--- src/rtl/mips_defs.sv ---
// ============================================================================
//  Module      : mips_defs (package)
//  Description : Shared MIPS datapath definitions. Holds the load-size
//                encodings used by the write-back stage and the fixed
//                register indices for link writes and the hard-wired zero.
//  Revision    : 1.0 - initial release
// ============================================================================
`default_nettype none

package mips_defs;

    // Load-size field carried down the pipe from decode.
    // Encoding 2'b11 is unused and treated as a full word.
    typedef enum logic [1:0] {
        LOAD_WORD = 2'b00,
        LOAD_HALF = 2'b01,
        LOAD_BYTE = 2'b10
    } loadSize_t;

    localparam int LINK_REG = 31;   // JAL/JALR return-address register ($ra)
    localparam int REG_ZERO = 0;    // hard-wired zero register, never written

endpackage

`default_nettype wire

--- src/rtl/load_extract.sv ---
// ============================================================================
//  Module      : load_extract
//  Description : Combinational sub-word load extraction. Selects the
//                addressed byte or halfword lane (little-endian) from the raw
//                memory word, sign- or zero-extends it, and flags accesses
//                whose address is not naturally aligned for their size.
//  Ports       : MemData    in  32  raw data-memory word
//                AddrLow    in  2   effective address bits [1:0]
//                LoadSize   in  2   word / half / byte (11 = word)
//                LoadSigned in  1   1 = sign-extend, 0 = zero-extend
//                Data       out 32  extracted, extended load value
//                Misaligned out 1   address not aligned to access size
//  Revision    : 1.0 - initial release
// ============================================================================
`default_nettype none

module load_extract
    import mips_defs::*;
(
    input  logic [31:0] MemData,
    input  logic [1:0]  AddrLow,
    input  logic [1:0]  LoadSize,
    input  logic        LoadSigned,
    output logic [31:0] Data,
    output logic        Misaligned
);

    logic [7:0]  w_byte;
    logic [15:0] w_half;

    // Byte lane k lives at MemData[8k+7:8k].
    always_comb begin
        w_byte = MemData[7:0];
        case (AddrLow)
            2'd0:    w_byte = MemData[7:0];
            2'd1:    w_byte = MemData[15:8];
            2'd2:    w_byte = MemData[23:16];
            default: w_byte = MemData[31:24];
        endcase
    end

    // Only AddrLow[1] picks the halfword lane; AddrLow[0] set is a misalignment.
    assign w_half = AddrLow[1] ? MemData[31:16] : MemData[15:0];

    always_comb begin
        Data       = MemData;
        Misaligned = |AddrLow;
        case (LoadSize)
            LOAD_BYTE: begin
                Data       = {{24{LoadSigned & w_byte[7]}}, w_byte};
                Misaligned = 1'b0;
            end
            LOAD_HALF: begin
                Data       = {{16{LoadSigned & w_half[15]}}, w_half};
                Misaligned = AddrLow[0];
            end
            default: begin
                // Word (and the unused 2'b11 code): full word, must be 4-byte aligned.
                Data       = MemData;
                Misaligned = |AddrLow;
            end
        endcase
    end

endmodule

`default_nettype wire

--- src/rtl/writeback_stage.sv ---
// ============================================================================
//  Module      : writeback_stage
//  Description : MEM/WB pipeline register and write-back select. Captures
//                the memory-stage result, extracts sub-word loads, redirects
//                link writes to $31 and qualifies the register-file write.
//                Also exports a forwarding qualifier and a retire counter.
//  Ports       : clk, rst (async, active-high)
//                Stall, Flush                         stage control
//                InValid .. InWriteReg                memory-stage fields
//                WriteReg, WriteData, RegWriteSignal  register-file write port
//                FwdValid                             bypass qualifier
//                AlignError                           held load misaligned
//                RetireCount                          departed valid instructions
//  Revision    : 1.0 - initial release
// ============================================================================
`default_nettype none

module writeback_stage #(
    parameter int DATA_W     = 32,
    parameter int REG_ADDR_W = 5,
    parameter int LINK_REG   = mips_defs::LINK_REG,
    parameter int COUNT_W    = 32
) (
    input  logic                  clk,
    input  logic                  rst,
    input  logic                  Stall,
    input  logic                  Flush,
    input  logic                  InValid,
    input  logic                  InRegWrite,
    input  logic                  InMemToReg,
    input  logic                  InLink,
    input  logic [1:0]            InLoadSize,
    input  logic                  InLoadSigned,
    input  logic [1:0]            InAddrLow,
    input  logic [DATA_W-1:0]     InAluResult,
    input  logic [DATA_W-1:0]     InMemData,
    input  logic [DATA_W-1:0]     InPcPlus4,
    input  logic [REG_ADDR_W-1:0] InWriteReg,
    output logic [REG_ADDR_W-1:0] WriteReg,
    output logic [DATA_W-1:0]     WriteData,
    output logic                  RegWriteSignal,
    output logic                  FwdValid,
    output logic                  AlignError,
    output logic [COUNT_W-1:0]    RetireCount
);

    localparam logic [REG_ADDR_W-1:0] c_LINK_IDX = REG_ADDR_W'(LINK_REG);
    localparam logic [REG_ADDR_W-1:0] c_ZERO_IDX = REG_ADDR_W'(mips_defs::REG_ZERO);

    // ------------------------------------------------------------------
    // Stage registers
    // ------------------------------------------------------------------
    logic                  r_valid;
    logic                  r_regWrite;
    logic                  r_memToReg;
    logic                  r_link;
    logic [1:0]            r_loadSize;
    logic                  r_loadSigned;
    logic [1:0]            r_addrLow;
    logic [DATA_W-1:0]     r_aluResult;
    logic [DATA_W-1:0]     r_memData;
    logic [DATA_W-1:0]     r_pcPlus4;
    logic [REG_ADDR_W-1:0] r_writeReg;
    logic [COUNT_W-1:0]    r_retireCount;

    // Flush beats Stall: a flushed slot becomes a bubble even while stalled.
    // Bubble fields are cleared so idle outputs read as zero.
    always_ff @(posedge clk or posedge rst) begin
        if (rst) begin
            r_valid      <= 1'b0;
            r_regWrite   <= 1'b0;
            r_memToReg   <= 1'b0;
            r_link       <= 1'b0;
            r_loadSize   <= 2'b00;
            r_loadSigned <= 1'b0;
            r_addrLow    <= 2'b00;
            r_aluResult  <= '0;
            r_memData    <= '0;
            r_pcPlus4    <= '0;
            r_writeReg   <= '0;
        end else if (Flush) begin
            r_valid      <= 1'b0;
            r_regWrite   <= 1'b0;
            r_memToReg   <= 1'b0;
            r_link       <= 1'b0;
            r_loadSize   <= 2'b00;
            r_loadSigned <= 1'b0;
            r_addrLow    <= 2'b00;
            r_aluResult  <= '0;
            r_memData    <= '0;
            r_pcPlus4    <= '0;
            r_writeReg   <= '0;
        end else if (!Stall) begin
            r_valid      <= InValid;
            r_regWrite   <= InRegWrite;
            r_memToReg   <= InMemToReg;
            r_link       <= InLink;
            r_loadSize   <= InLoadSize;
            r_loadSigned <= InLoadSigned;
            r_addrLow    <= InAddrLow;
            r_aluResult  <= InAluResult;
            r_memData    <= InMemData;
            r_pcPlus4    <= InPcPlus4;
            r_writeReg   <= InWriteReg;
        end
    end

    // ------------------------------------------------------------------
    // Retire counter: the held instruction departs whenever the stage is
    // not holding, or when a flush pushes it out regardless of Stall.
    // Suppressed and misaligned instructions still count as retired.
    // ------------------------------------------------------------------
    logic w_depart;
    assign w_depart = r_valid & (Flush | ~Stall);

    always_ff @(posedge clk or posedge rst) begin
        if (rst) begin
            r_retireCount <= '0;
        end else if (w_depart) begin
            r_retireCount <= r_retireCount + COUNT_W'(1);
        end
    end

    // ------------------------------------------------------------------
    // Output select / qualify (purely from stage registers)
    // ------------------------------------------------------------------
    logic [31:0]           w_loadData;
    logic                  w_misaligned;
    logic [REG_ADDR_W-1:0] w_dest;
    logic [DATA_W-1:0]     w_data;
    logic                  w_alignErr;

    load_extract u_loadExtract (
        .MemData    (r_memData),
        .AddrLow    (r_addrLow),
        .LoadSize   (r_loadSize),
        .LoadSigned (r_loadSigned),
        .Data       (w_loadData),
        .Misaligned (w_misaligned)
    );

    assign w_dest     = r_link ? c_LINK_IDX : r_writeReg;
    assign w_data     = r_link     ? r_pcPlus4  :
                        r_memToReg ? w_loadData : r_aluResult;

    // Only a real, memory-sourced instruction can raise an alignment fault.
    assign w_alignErr = r_valid & r_memToReg & w_misaligned;

    assign WriteReg       = w_dest;
    assign WriteData      = w_data;
    assign AlignError     = w_alignErr;
    assign RegWriteSignal = r_valid & (r_regWrite | r_link) & ~w_alignErr & (w_dest != c_ZERO_IDX);
    assign FwdValid       = RegWriteSignal;
    assign RetireCount    = r_retireCount;

endmodule

`default_nettype wire

--- config.mk ---
export PLATFORM = asap7
export DESIGN_NAME = writeback_stage
export DESIGN_NICKNAME = d
export VERILOG_FILES = /design/src/rtl/mips_defs.sv /design/src/rtl/load_extract.sv /design/src/rtl/writeback_stage.sv
export SDC_FILE = /design/constraint.sdc
export NUM_CORES = 1
export LEC_CHECK = 0
export ABC_AREA = 1
export BUFFER_PORTS_ARGS = -buffer_cell BUFx2_ASAP7_75t_R
export CAP_MARGIN = 15
export CORE_ASPECT_RATIO = 1.1
export CORE_UTILIZATION = 45
export CORNER = TC
export CTS_CLUSTER_SIZE = 30
export DETAILED_ROUTE_END_ITERATION = 10
export GPL_TIMING_DRIVEN = 0
export PLACE_DENSITY = 0.66
export RECOVER_POWER = 100
export SYNTH_ARGS = -nofsm -noshare
export SYNTH_HDL_FRONTEND = slang
export SYNTH_HIERARCHICAL = 1
export SYNTH_MINIMUM_KEEP_SIZE = 0
export SYNTH_SLANG_ARGS = --single-unit
--- constraint.sdc ---
# times in ps, capacitances in fF
create_clock -name clk -period 540 [get_ports clk]
set_input_delay 27 -clock clk [delete_from_list [all_inputs] [get_ports clk]]
set_output_delay 27 -clock clk [all_outputs]
set_load 2 [all_outputs]
**Yosys cells after proc, flatten, opt, wreduce, memory -nomap -nowiden**

Cells that the tools add are included.

- Register bits after elaboration: 142
- Input bits: 114
- Output and inout port bits: 72

- $add $sub $neg: 1
- Equal/unequal tests: 5
- Mux-type cells: 29
- Bitwise gates (word level): 12
- Reduce and logical (&&, ||, !) cells: 3

Operators with widths:

| operator | number |
|---|---|
| 2-to-1 mux 32 bit | 8 |
| one-hot mux 32 bit (2 select lines) | 1 |
| adder 32 x 1 -> 32 bit, second input constant | 1 |
| one-hot mux 8 bit (3 select lines) | 1 |
| 2-to-1 mux 16 bit | 1 |
| 2-to-1 mux 5 bit | 3 |
| 2-to-1 mux 1 bit | 10 |
| bitwise AND 1 bit | 8 |
| 2-to-1 mux 2 bit | 4 |
| nonzero test 5 bit | 1 |
| == test 2 x 1 -> 1 bit, second input constant | 2 |
| == test 2 bit, second input constant | 2 |
| logical NOT 2 bit | 1 |
| != test 2 x 1 -> 1 bit, second input constant | 1 |
| NOT 1 bit | 2 |
| OR 1 bit | 2 |
| one-hot mux 1 bit (2 select lines) | 1 |
| OR reduction 2 bit | 1 |

**Longest topological paths before layout**

Gate-level depths: netlist of the first run.

- Depth after elaboration: 6
- Mapped depth: 10
- Mapped depth without buffers: 9

**Cells and area by module**

Netlist of the first run, hierarchy kept.

By module, submodules not included:

| module | times used | cells each | area each (um2) | seq. area each (um2) |
|---|---|---|---|---|
| writeback_stage | 1 | 789 | 110.429 | 53.829 |
| load_extract | 1 | 185 | 18.065 | 0.000 |

**Least setup slack after synthesis of the first run**

Ideal clock, no wire load.

- Path kind: reg2out
- Start: register r_loadSize[0]
- End: output WriteData[16]
- Arrival: 268.9 ps
- Required time: 513.0 ps
- Path slack: 244.1 ps
- Cell stages (with the launch flop): 11
- Buffers on the path: 1
- Path through: DFFASRHQNx1 > INVx1 > INVx3 > NAND2x1 > NAND2x2 > INVx8 > BUFx4f > NAND2x1 > OAI21x1 > NOR2x1 > OAI22x1

- Cells in the longest elaborated chain, start to end: 4
- Elaborated cells between the ends (all ways): 5
- Classes of those cells: eq/ne: 2; mux: 3

Ends and longest elaborated chain:

| what | line | source |
|---|---|---|
| from (decl) | writeback_stage.sv:57 | `logic [1:0] r_loadSize;` |
| from (signal assigned) | writeback_stage.sv:98 | `r_loadSize <= InLoadSize;` |
| == test 2 x 1 -> 1 bit / == test 2 bit (equally long branches) | load_extract.sv:48 | `case (LoadSize)` |
| one-hot mux 32 bit (2 select lines) (*) | load_extract.sv:48 |  |
| via w_loadData[16] | writeback_stage.sv:127 | `logic [31:0] w_loadData;` |
| 2-to-1 mux 32 bit (*) | writeback_stage.sv:144 | `r_memToReg ? w_loadData : r_aluResult;` |
| 2-to-1 mux 32 bit (*) | writeback_stage.sv:143 | `assign w_data = r_link ? r_pcPlus4 :` |
| to (decl) | writeback_stage.sv:40 | `output logic [DATA_W-1:0] WriteData,` |

The timed path passes the listed nets; every way through them passes the cells marked *.

**Worst setup path in the final report of the first run**

- Start: register r_addrLow[1]
- End: output WriteData[16]

- Cells in the longest elaborated chain, start to end: 6
- Elaborated cells between the ends (all ways): 10
- Classes of those cells: eq/ne: 2; mux: 5; bitwise: 2; reduce/logical: 1

Ends and longest elaborated chain:

| what | line | source |
|---|---|---|
| from (decl) | writeback_stage.sv:59 | `logic [1:0] r_addrLow;` |
| from (signal assigned) | writeback_stage.sv:100 | `r_addrLow <= InAddrLow;` |
| == test 2 bit (tied with other cells) | load_extract.sv:34 | `case (AddrLow)` |
| one-hot mux 8 bit (3 select lines) | load_extract.sv:34 |  |
| bitwise AND 1 bit | load_extract.sv:50 | `Data = {{24{LoadSigned & w_byte[7]}}, w_byte};` |
| one-hot mux 32 bit (2 select lines) (*) | load_extract.sv:48 |  |
| via w_loadData[16] | writeback_stage.sv:127 |  |
| 2-to-1 mux 32 bit (*) | writeback_stage.sv:144 |  |
| 2-to-1 mux 32 bit (*) | writeback_stage.sv:143 |  |

Marks and branches as above.

==> flow_summary.yaml, run 1 <==
outcome:
  status: "finished with violations"
  failed_checks: "max-slew violations"
power:
  p_leak_nw: 126
  total_power_mw: 0.787
  irDropWorstVdd_v: 0.00224
  powerDensity_nw_per_um2: 4550
synth:
  ys_seq_area_frac: 0.419
  synth_area_um2: 128
  synth-seq-cells: 142
  ys_warn_count: 33
  synth_area_leaders: "DFFASRHQNx1 42%, NAND2x1 8.4%, NOR2x1 7.2%"
  synth_most_common_cell: "DFFASRHQNx1"
  syn_avg_cell_area_um2: 0.132
  synth_top_area_share: 0.419
  ys_dominant_reg_cell: "DFFASRHQNx1"
  yosysUniqueCellTypes: 27
  synthArstFlopShare: 1.00
  synth_top_cells_by_count: "142 x DFFASRHQNx1, 131 x INVx1, 124 x NAND2x1, 106 x NOR2x1, 104 x AO21x1"
  syn-instance-count: 974
  synth_area_leader_cell: "DFFASRHQNx1"
worst_setup_path:
  crit_family: "buffers and inverters"
  cpMaxStageDelayCell: "DFFASRHQNx1"
  start_kind: "flop"
  path_max_fanout: 10
  crit_chain: "INVx1 > BUFx2 > NOR2x1 > NAND2x2 > OAI21x1 > AOI21x1 > BUFx6f > OAI21x1 > NOR2x1 > OAI22x1 > BUFx2"
  critPathCaptureType: "output port"
  critPathKind: "reg -> out"
  required_ps: 513
  crit_arrival_ps: 433
  path_buf_inv: 4
  max_stage_delay_ps: 55
routing:
  firstDrtPassIters: 4
  num_vias: 10798
  wirelength_um: 3290
  via_per_inst: 6.39
  wl_per_cell_um: 1.95
  ant_nets: 0
  drt_iter0_drc: 218
  route.detailed.drc: 0
finish:
  drive_above_1_share: 0.396
  final_area_um2: 173
  area_delta_synth_final_pct: 34.7
  fillers: 1649
  n_antenna_cell: 0
  nets: 1660
timing:
  tightest_slew_ps: 326
  finalHoldViolCount: 0
  finalClockSkew_ps: 7.31
  fin_crit_ps: 460
  finalCritPeriodShare: 0.851
  maxSlewHeadroom: -0.0197
  finalSetupViolations: 0
  max_freq_mhz: 2180
  rsz0062_at_grt: "false"
  maxSlewViolCount: 39
global_route:
  grt_overflow: 0
  grt.total_usage: 0.114
  grt_max_degree: 55
  grt_pass1_wl_um: 5120
  first_global_vias: 10410
floorplan:
  die_h_um: 19.7
  die-area_um2: 357
  core_area_um2: 281
  std_cell_rows: 65
  start_util: 0.457
  die_w_um: 18.1
  io_pins: 186
clock_network:
  cts_tree: "done"
  cts_buffer_depth: 2
  clk_latency_ps: 87
  cts_max_level: 4
  cts_buffers: 17
  cts_resized: 0
  path_clk_slew_ps: 17
  cts-root-buf: "BUFx4"
  cts_sinks: 142
job:
  maxCapViolCount: 0
placed_design:
  place.gp.congestion: 0.574
  place_area_um2: 153
  dp.final_hpwl_um: 2550
  port_buffers: 184
worst_hold_path:
  min_path_type: "in -> reg"
-- where the power goes --
part	total (mW)	leakage [nW]	switching [mW]	internal, mW
Sequential	0.257	22.3	0.0188	0.239
Combinational	0.231	96.9	0.125	0.105
Clock	0.299	7.21	0.126	0.173
-- layout by cell type, fill, tap and decap left out --
cell | Yosys | routed
NAND2x2 | 4 | 4
TIEHIx1 | 1 | 142
OA211x2 | 46 | 46
INVx5 | 0 | 1
OAI21x1 | 41 | 41
AND4x1 | 1 | 1
AO221x1 | 1 | 1
INVx3 | 3 | 6
BUFx4 | 0 | 1
NOR3x1 | 1 | 1
BUFx2 | 56 | 473
BUFx4f | 2 | 2
NOR2x1 | 106 | 108
AOI21x1 | 23 | 23
AO21x1 | 104 | 104
OA21x2 | 16 | 16
DFFASRHQNx1 | 142 | 142
INVx4 | 1 | 3
AND2x2 | 17 | 17
BUFx8 | 0 | 3
OAI22x1 | 38 | 38
NAND2x1 | 124 | 124
INVx1 | 131 | 133
INVx8 | 1 | 1
NOR2x2 | 6 | 4
BUFx10 | 0 | 18
NAND3x2 | 1 | 1
XOR2x2 | 20 | 20
AND3x1 | 84 | 84
BUFx6f | 3 | 1
-- sequential cells by signal (all words and copies together), names as in the netlist --
| name | count |
|---|---|
| RetireCount | 32 |
| r_aluResult | 32 |
| r_memData | 32 |
| r_pcPlus4 | 32 |
| r_writeReg | 5 |
| r_addrLow | 2 |
| r_loadSize | 2 |
| r_link | 1 |
| r_loadSigned | 1 |
| r_memToReg | 1 |
| r_regWrite | 1 |
| r_valid | 1 |
-- per-stage QoR --
stage	setup TNS [ps]	std cells	utilization	setup slack, ps	hold slack [ps]
final	0	1689	0.615	80.3	4.00
after CTS	0	1687	0.619	104	2.16
after global placement	-159	1429	0.540	-5.48	62.1
after global routing	0	1689	0.615	54.4	0.512
after detailed placement	0	1431	0.543	196	53.2
after floorplan	0	1115	-	129	45.6
-- layout make-up --
cell class	count	area, um^2	area share
buffer	62	4.68	0.0270
clock buffer	24	4.45	0.0257
clock inverter	8	0.642	0.00371
inverter	136	6.12	0.0354
multi-input combinational	633	63.3	0.366
sequential	142	53.8	0.311
tap	130	3.79	0.0219
tie	142	6.21	0.0359
timing repair buffer	412	30.0	0.174
-- cell families after synthesis --
logic type      after synthesis  synth area share
simple gates                344             0.241
compound gates              269             0.228
other cells                   1          0.000340
buf+inv                     198            0.0871
flops                       142             0.419
xor+xnor                     20            0.0250
-- path summary, 6_finish.rpt --
| kind | slack (ps) | cells after the start | start | to |
|---|---|---|---|---|
| worst max-delay path | 80 | 11 | r_addrLow[1]$_DFFE_PP0P_ | WriteData[16] |
| worst min-delay path | 4 | 4 | InAluResult[8] | r_aluResult[8]$_DFFE_PP0P_ |
| worst max register to register | 249 | 7 | r_valid$_DFFE_PP0P_ | RetireCount[17]$_DFFE_PP0P_ |
| worst min register to register | 70 | 1 | RetireCount[5]$_DFFE_PP0P_ | RetireCount[5]$_DFFE_PP0P_ |
| max in group asynchronous | 126 | 7 | rst | r_memData[16]$_DFFE_PP0P_ |
| min in group asynchronous | 74 | 5 | rst | r_pcPlus4[11]$_DFFE_PP0P_ |
-- worst register-to-register path, delay by kind of cell (launching register included) --
family / cells / stage delay, ps
AOI/OAI and AO/OA: 1 / 32
xor gates and xnor gates: 1 / 34
buffers and inverters: 3 / 104
DFF: 1 / 61
and+or+nand+nor: 2 / 43
-- metal layers --
| layer | up-vias | global-route usage | wire, um |
|---|---|---|---|
| M7 | - | 0 | 0 |
| M6 | 0 | 0 | 0 |
| M5 | 0 | 0.0310 | 129 |
| M4 | 133 | 0.0319 | 322 |
| M3 | 661 | 0.234 | 1640 |
| M2 | 5826 | 0.259 | 1190 |
| M1 | 4178 | - | - |
-- what timing repair did --
| action | in CTS | in global routing |
|---|---|---|
| hold endpoints to repair | 157 | 2 |
| setup buffers | 0 | 0 |
| hold buffers | 224 | 2 |
Note: power is estimated with default switching activity, not from simulation.
==> run 2: changes to the inputs <==
==> constraint.sdc (replaced) <==
# times in ps, capacitances in fF
create_clock -name clk -period 540 [get_ports clk]
set_input_delay 162 -clock clk [delete_from_list [all_inputs] [get_ports clk]]
set_output_delay 162 -clock clk [all_outputs]
set_load 2 [all_outputs]
==> run 2 against run 1 <==
Net effect:
- the flow still finishes with violations (max-slew violations)
- core utilization decreased by 5.0 points
- non-clock buffer count decreased by 211
- die area unchanged
- setup slack got worse by 72 ps
- power decreased by 3.6%
- clock power decreased by 2%
==> flow_summary.yaml, run 2 (same netlist as run 1, synthesis figures left out) <==
worst_setup_path:
  critPathCaptureType: "output port"
  crit_chain: "INVx2 > BUFx12f > NOR2x2 > NAND2x2 > OAI21x1 > AOI21x1 > BUFx3 > OAI21x1 > NOR2x1 > OAI22x1 > BUFx3"
  path_max_fanout: 8
  start_kind: "flop"
  crit_arrival_ps: 369
  required_ps: 378
  cpMaxStageDelayCell: "DFFASRHQNx1"
  max_stage_delay_ps: 61
  critPathKind: "reg -> out"
placed_design:
  place_ws_ps: 56.7
  place_area_um2: 153
  place.gp.congestion: 0.575
  placed_cells: 1431
  port_buffers: 184
  dp.final_hpwl_um: 2550
power:
  p_leak_nw: 116
  total_power_mw: 0.759
  powerDensity_nw_per_um2: 4770
  irDropWorstVdd_v: 0.00196
routing:
  wirelength_um: 3190
  firstDrtPassIters: 4
  wl_per_cell_um: 2.16
  ant_nets: 0
  route.detailed.drc: 0
  num_vias: 9926
  drt_iter0_drc: 190
  via_per_inst: 6.72
floorplan:
  die-area_um2: 357
  die_w_um: 18.1
  io_pins: 186
  core_area_um2: 281
  die_h_um: 19.7
  std_cell_rows: 65
  start_util: 0.457
finish:
  final_area_um2: 159
  drive_above_1_share: 0.307
  fin_cells: 1478
  n_antenna_cell: 0
  fillers: 1633
  final_cell_mix: "232 x BUFx2, 142 x DFFASRHQNx1, 142 x TIEHIx1"
  seqCellArea_um2: 53.8
  final_common_cell: "BUFx2"
  area_delta_synth_final_pct: 23.7
  nets: 1449
  multiInputGateArea_um2: 63.5
timing:
  finalClockSkew_ps: 6.27
  whs_ps: 69.7
  finalCritPeriodShare: 0.984
  rsz0062_at_grt: "true"
  max_freq_mhz: 1880
  fin_ws_ps: 8.73
  finalHoldViolCount: 0
  maxSlewViolCount: 50
  maxSlewHeadroom: -0.397
  fin_crit_ps: 531
  finalSetupViolations: 0
  tightest_slew_ps: 447
worst_hold_path:
  min_path_type: "reg -> reg"
clock_network:
  clk_latency_ps: 87
  path_clk_slew_ps: 16
  cts_sinks: 142
  cts-root-buf: "BUFx4"
  cts_buffers: 17
  cts_buffer_depth: 2
  cts_max_level: 4
  cts_tree: "done"
job:
  maxCapViolCount: 0
global_route:
  grt_pass1_wl_um: 4860
  grt_max_degree: 57
  grt_overflow: 0
  first_global_vias: 9265
  grt.total_usage: 0.110
outcome:
  failed_checks: "max-slew violations"
  status: "finished with violations"
[run 2: cell count changes in the layout (fill, tap and decap cells not counted), sizes merged]
cell / delta
BUF: -214
INV: +3
[run 2: per-stage QoR]
step	TNS, ps	utilization
4_1_cts	0	0.562
3_3_place_gp	0	0.540
5_1_grt	-8.23	0.565
2_1_floorplan	0	-
3_5_place_dp	0	0.543
6_report	0	0.565
[run 2: worst paths after layout]
check | from | depth (start not counted) | slack [ps] | end
worst max-delay path | r_addrLow[1]$_DFFE_PP0P_ | 11 | 9 | WriteData[22]
max in group asynchronous | rst | 4 | 74 | r_aluResult[14]$_DFFE_PP0P_
worst max register to register | r_valid$_DFFE_PP0P_ | 7 | 251 | RetireCount[17]$_DFFE_PP0P_
min in group asynchronous | rst | 2 | 183 | r_memData[8]$_DFFE_PP0P_
worst min-delay path | RetireCount[5]$_DFFE_PP0P_ | 1 | 70 | RetireCount[5]$_DFFE_PP0P_
worst min register to register | RetireCount[5]$_DFFE_PP0P_ | 1 | 70 | RetireCount[5]$_DFFE_PP0P_
[run 2: repair_timing]
item,in CTS,in global routing
setup buffers,4,11
hold endpoints to repair,0,0
pin swaps,3,13
endpoints found under the setup margin,31,32
hold buffers,0,0
gates cloned,0,1
resized for setup,4,21
[run 2: where the power goes]
part,leakage (nW),internal (mW),switching (mW)
logic,86.7,0.0897,0.119
clock network,6.98,0.159,0.134
registers,22.3,0.238,0.0188
[run 2: worst max-delay path: cells and delay by family (launching register included)]
kind	cells	cell delay [ps]
AOI/OAI and AO/OA	4	80
buffers and inverters	4	96
DFF	1	61
and+or+nand+nor	3	42
[run 2: layout make-up]
type,instances,share of cell area
clock inverters,11,0.00633
plain buffers,61,0.0309
inverters,136,0.0391
clock buffers,21,0.0247
well taps,130,0.0238
multi-input cells,633,0.399
repair buffers,202,0.0984
flip-flops and latches,142,0.339
tie cells,142,0.0391
[run 2: metal layers]
| metal | wire length [um] | up-vias | track usage | part of all wire |
|---|---|---|---|---|
| M7 | 0 | - | 0 | 0 |
| M6 | 3 | 0 | 0 | 0.00094 |
| M5 | 145 | 3 | 0.0358 | 0.045 |
| M4 | 308 | 140 | 0.0312 | 0.096 |
| M3 | 1570 | 601 | 0.218 | 0.49 |
| M2 | 1170 | 5426 | 0.252 | 0.37 |
| M1 | - | 3756 | - | - |
==> run 3: changes to the inputs <==
--- a/config.mk
+++ b/config.mk
@@ -11,10 +11,11 @@
 export CORE_ASPECT_RATIO = 1.1
 export CORE_UTILIZATION = 45
 export CORNER = TC
+export CTS_BUF_LIST = BUFx16f_ASAP7_75t_R
 export CTS_CLUSTER_SIZE = 30
 export DETAILED_ROUTE_END_ITERATION = 10
 export GPL_TIMING_DRIVEN = 0
-export PLACE_DENSITY = 0.66
+export PLACE_DENSITY = 0.78
 export RECOVER_POWER = 100
 export SYNTH_ARGS = -nofsm -noshare
 export SYNTH_HDL_FRONTEND = slang
==> constraint.sdc (replaced) <==
# times in ps, capacitances in fF
create_clock -name clk -period 640 [get_ports clk]
set_input_delay 192 -clock clk [delete_from_list [all_inputs] [get_ports clk]]
set_output_delay 192 -clock clk [all_outputs]
set_load 2 [all_outputs]
==> run 3 against run 2 <==
Net effect:
- the flow still finishes with violations (max-slew violations)
- wire length up 1.3%
- sequential power shrank 15%
- largest power group unchanged
- clock skew decreased by 0.53 ps
- die area unchanged
- design area is 0.51% lower
- count of clock-buffer cells in the layout shrank 4
- final cell count is 1.0% lower
==> flow_summary.yaml, run 3 (same netlist as run 1, synthesis figures left out) <==
finish:
  final_common_cell: "BUFx2"
  post-route-util: 0.562
  area_delta_synth_final_pct: 23.1
  n_antenna_cell: 0
  final_cell_mix: "244 x BUFx2, 142 x DFFASRHQNx1, 142 x TIEHIx1"
  fin_cells: 1463
  final_area_um2: 158
  nets: 1434
  drive_above_1_share: 0.292
power:
  seq_power_share: 0.307
  p_leak_nw: 114
  combPwrFrac: 0.242
  p_int_mw: 0.465
  p_sw_mw: 0.245
  irDropWorstVdd_v: 0.00297
  p_sw_frac: 0.345
  powerDensity_nw_per_um2: 4490
  total_power_mw: 0.710
  clkPwrFrac: 0.451
timing:
  finalCritPeriodShare: 0.939
  finalSetupViolations: 0
  tightest_slew_ps: 370
  rsz0062_at_grt: "false"
  maxSlewHeadroom: -0.155
  maxSlewViolCount: 43
  fin_crit_ps: 601
  max_freq_mhz: 1660
  finalHoldViolCount: 0
  finalClockSkew_ps: 5.74
  fin_ws_ps: 38.8
worst_setup_path:
  max_stage_delay_ps: 54
  start_kind: "flop"
  crit_arrival_ps: 409
  worstSetupStartpoint: "r_addrLow[1]$_DFFE_PP0P_"
  critPathCaptureType: "output port"
  crit_chain: "INVx1 > BUFx2 > INVx1 > NAND2x1 > AOI21x1 > AOI21x1 > BUFx6f > OAI21x1 > NOR2x1 > OAI22x1 > BUFx2"
  timing.rr.start: "RetireCount[4]$_DFFE_PP0P_"
  path_max_fanout: 10
  cpMaxStageDelayCell: "DFFASRHQNx1"
  critPathKind: "reg -> out"
  required_ps: 448
routing:
  via_per_inst: 6.79
  wirelength_um: 3230
  num_vias: 9927
  drt_iter0_drc: 170
  ant_nets: 0
  route.detailed.drc: 0
  wl_per_cell_um: 2.21
  firstDrtPassIters: 4
clock_network:
  cts_buffers: 17
  path_clk_slew_ps: 12
  postCtsSetupBuffers: 0
  cts_resized: 0
  cts_sinks: 142
  clk_latency_ps: 61
  hold_buffers: 0
  cts-root-buf: "BUFx16f"
  cts_max_level: 4
  cts_tree: "done"
  cts_buffer_depth: 2
floorplan:
  std_cell_rows: 65
  start_util: 0.457
  core_area_um2: 281
  die-area_um2: 357
  io_pins: 186
  die_h_um: 19.7
  die_w_um: 18.1
worst_hold_path:
  min_from: "RetireCount[5]$_DFFE_PP0P_"
  min_path_type: "reg -> reg"
global_route:
  grt.total_usage: 0.110
  grt_overflow: 0
  grt_pass1_wl_um: 4890
  grt_max_degree: 53
  first_global_vias: 9431
placed_design:
  place_area_um2: 153
  place.gp.congestion: 0.614
  dp.final_hpwl_um: 2590
  port_buffers: 184
  placed_cells: 1431
  place_ws_ps: 129
job:
  maxCapViolCount: 0
outcome:
  status: "finished with violations"
  failed_checks: "max-slew violations"
run 3: changes by cell type in the layout (fill, tap and decap cells not counted), moves of 5 or more:
cell,before,now
BUFx3,24,1
BUFx10,18,0
BUFx6f,6,1
BUFx16f,0,17
BUFx2,232,244
INVx1,128,135
run 3: cell type report:
cell class / instances / area [um^2]
buffer: 62 / 4.68
clock buffer: 17 / 5.45
clock inverter: 15 / 1.22
fill: 1489 / 123
inverter: 136 / 6.12
multi-input combinational: 633 / 63.3
sequential: 142 / 53.8
tap: 130 / 3.79
tie: 142 / 6.21
timing repair buffer: 186 / 13.6
run 3: path summary, 6_finish.rpt:
check	endpoint	slack [ps]	cells after the start
max	WriteData[20]	39	11
min	RetireCount[5]$_DFFE_PP0P_	70	1
max reg2reg	RetireCount[26]$_DFFE_PP0P_	355	7
min reg2reg	RetireCount[5]$_DFFE_PP0P_	70	1
max in group asynchronous	r_memData[5]$_DFFE_PP0P_	68	4
min in group asynchronous	RetireCount[23]$_DFFE_PP0P_	227	2
run 3: power groups by stage:
stage               clock, mW  sequential, mW  combinational (mW)
global placement            0           0.222               0.170
detailed placement          0           0.221               0.174
floorplan                   0           0.220               0.128
finish                  0.320           0.218               0.172
CTS                     0.321           0.218               0.174
global route            0.330           0.219               0.179
run 3: routing by layer:
metal	share of wire	wire, um	track usage
M4	0.13	433	0.0441
M7	0.0019	6	0.00205
M6	0.00031	1	0
M2	0.31	1000	0.223
M5	0.045	145	0.0368
M3	0.51	1650	0.230
run 3: through the flow:
step | hold slack, ps | setup TNS [ps]
global route | 72.4 | 0
floorplan | 65.9 | 0
global placement | 70.1 | -8010
finish | 70.0 | 0
CTS | 70.3 | 0
detailed placement | 70.4 | 0
run 3: critical path, delay by kind of cell, from the launching register on:
| family | cells | cell delay, ps |
|---|---|---|
| AND/OR/NAND/NOR | 2 | 36 |
| flip-flops | 1 | 54 |
| AO/OA/AOI/OAI | 4 | 91 |
| buffers and inverters | 5 | 161 |
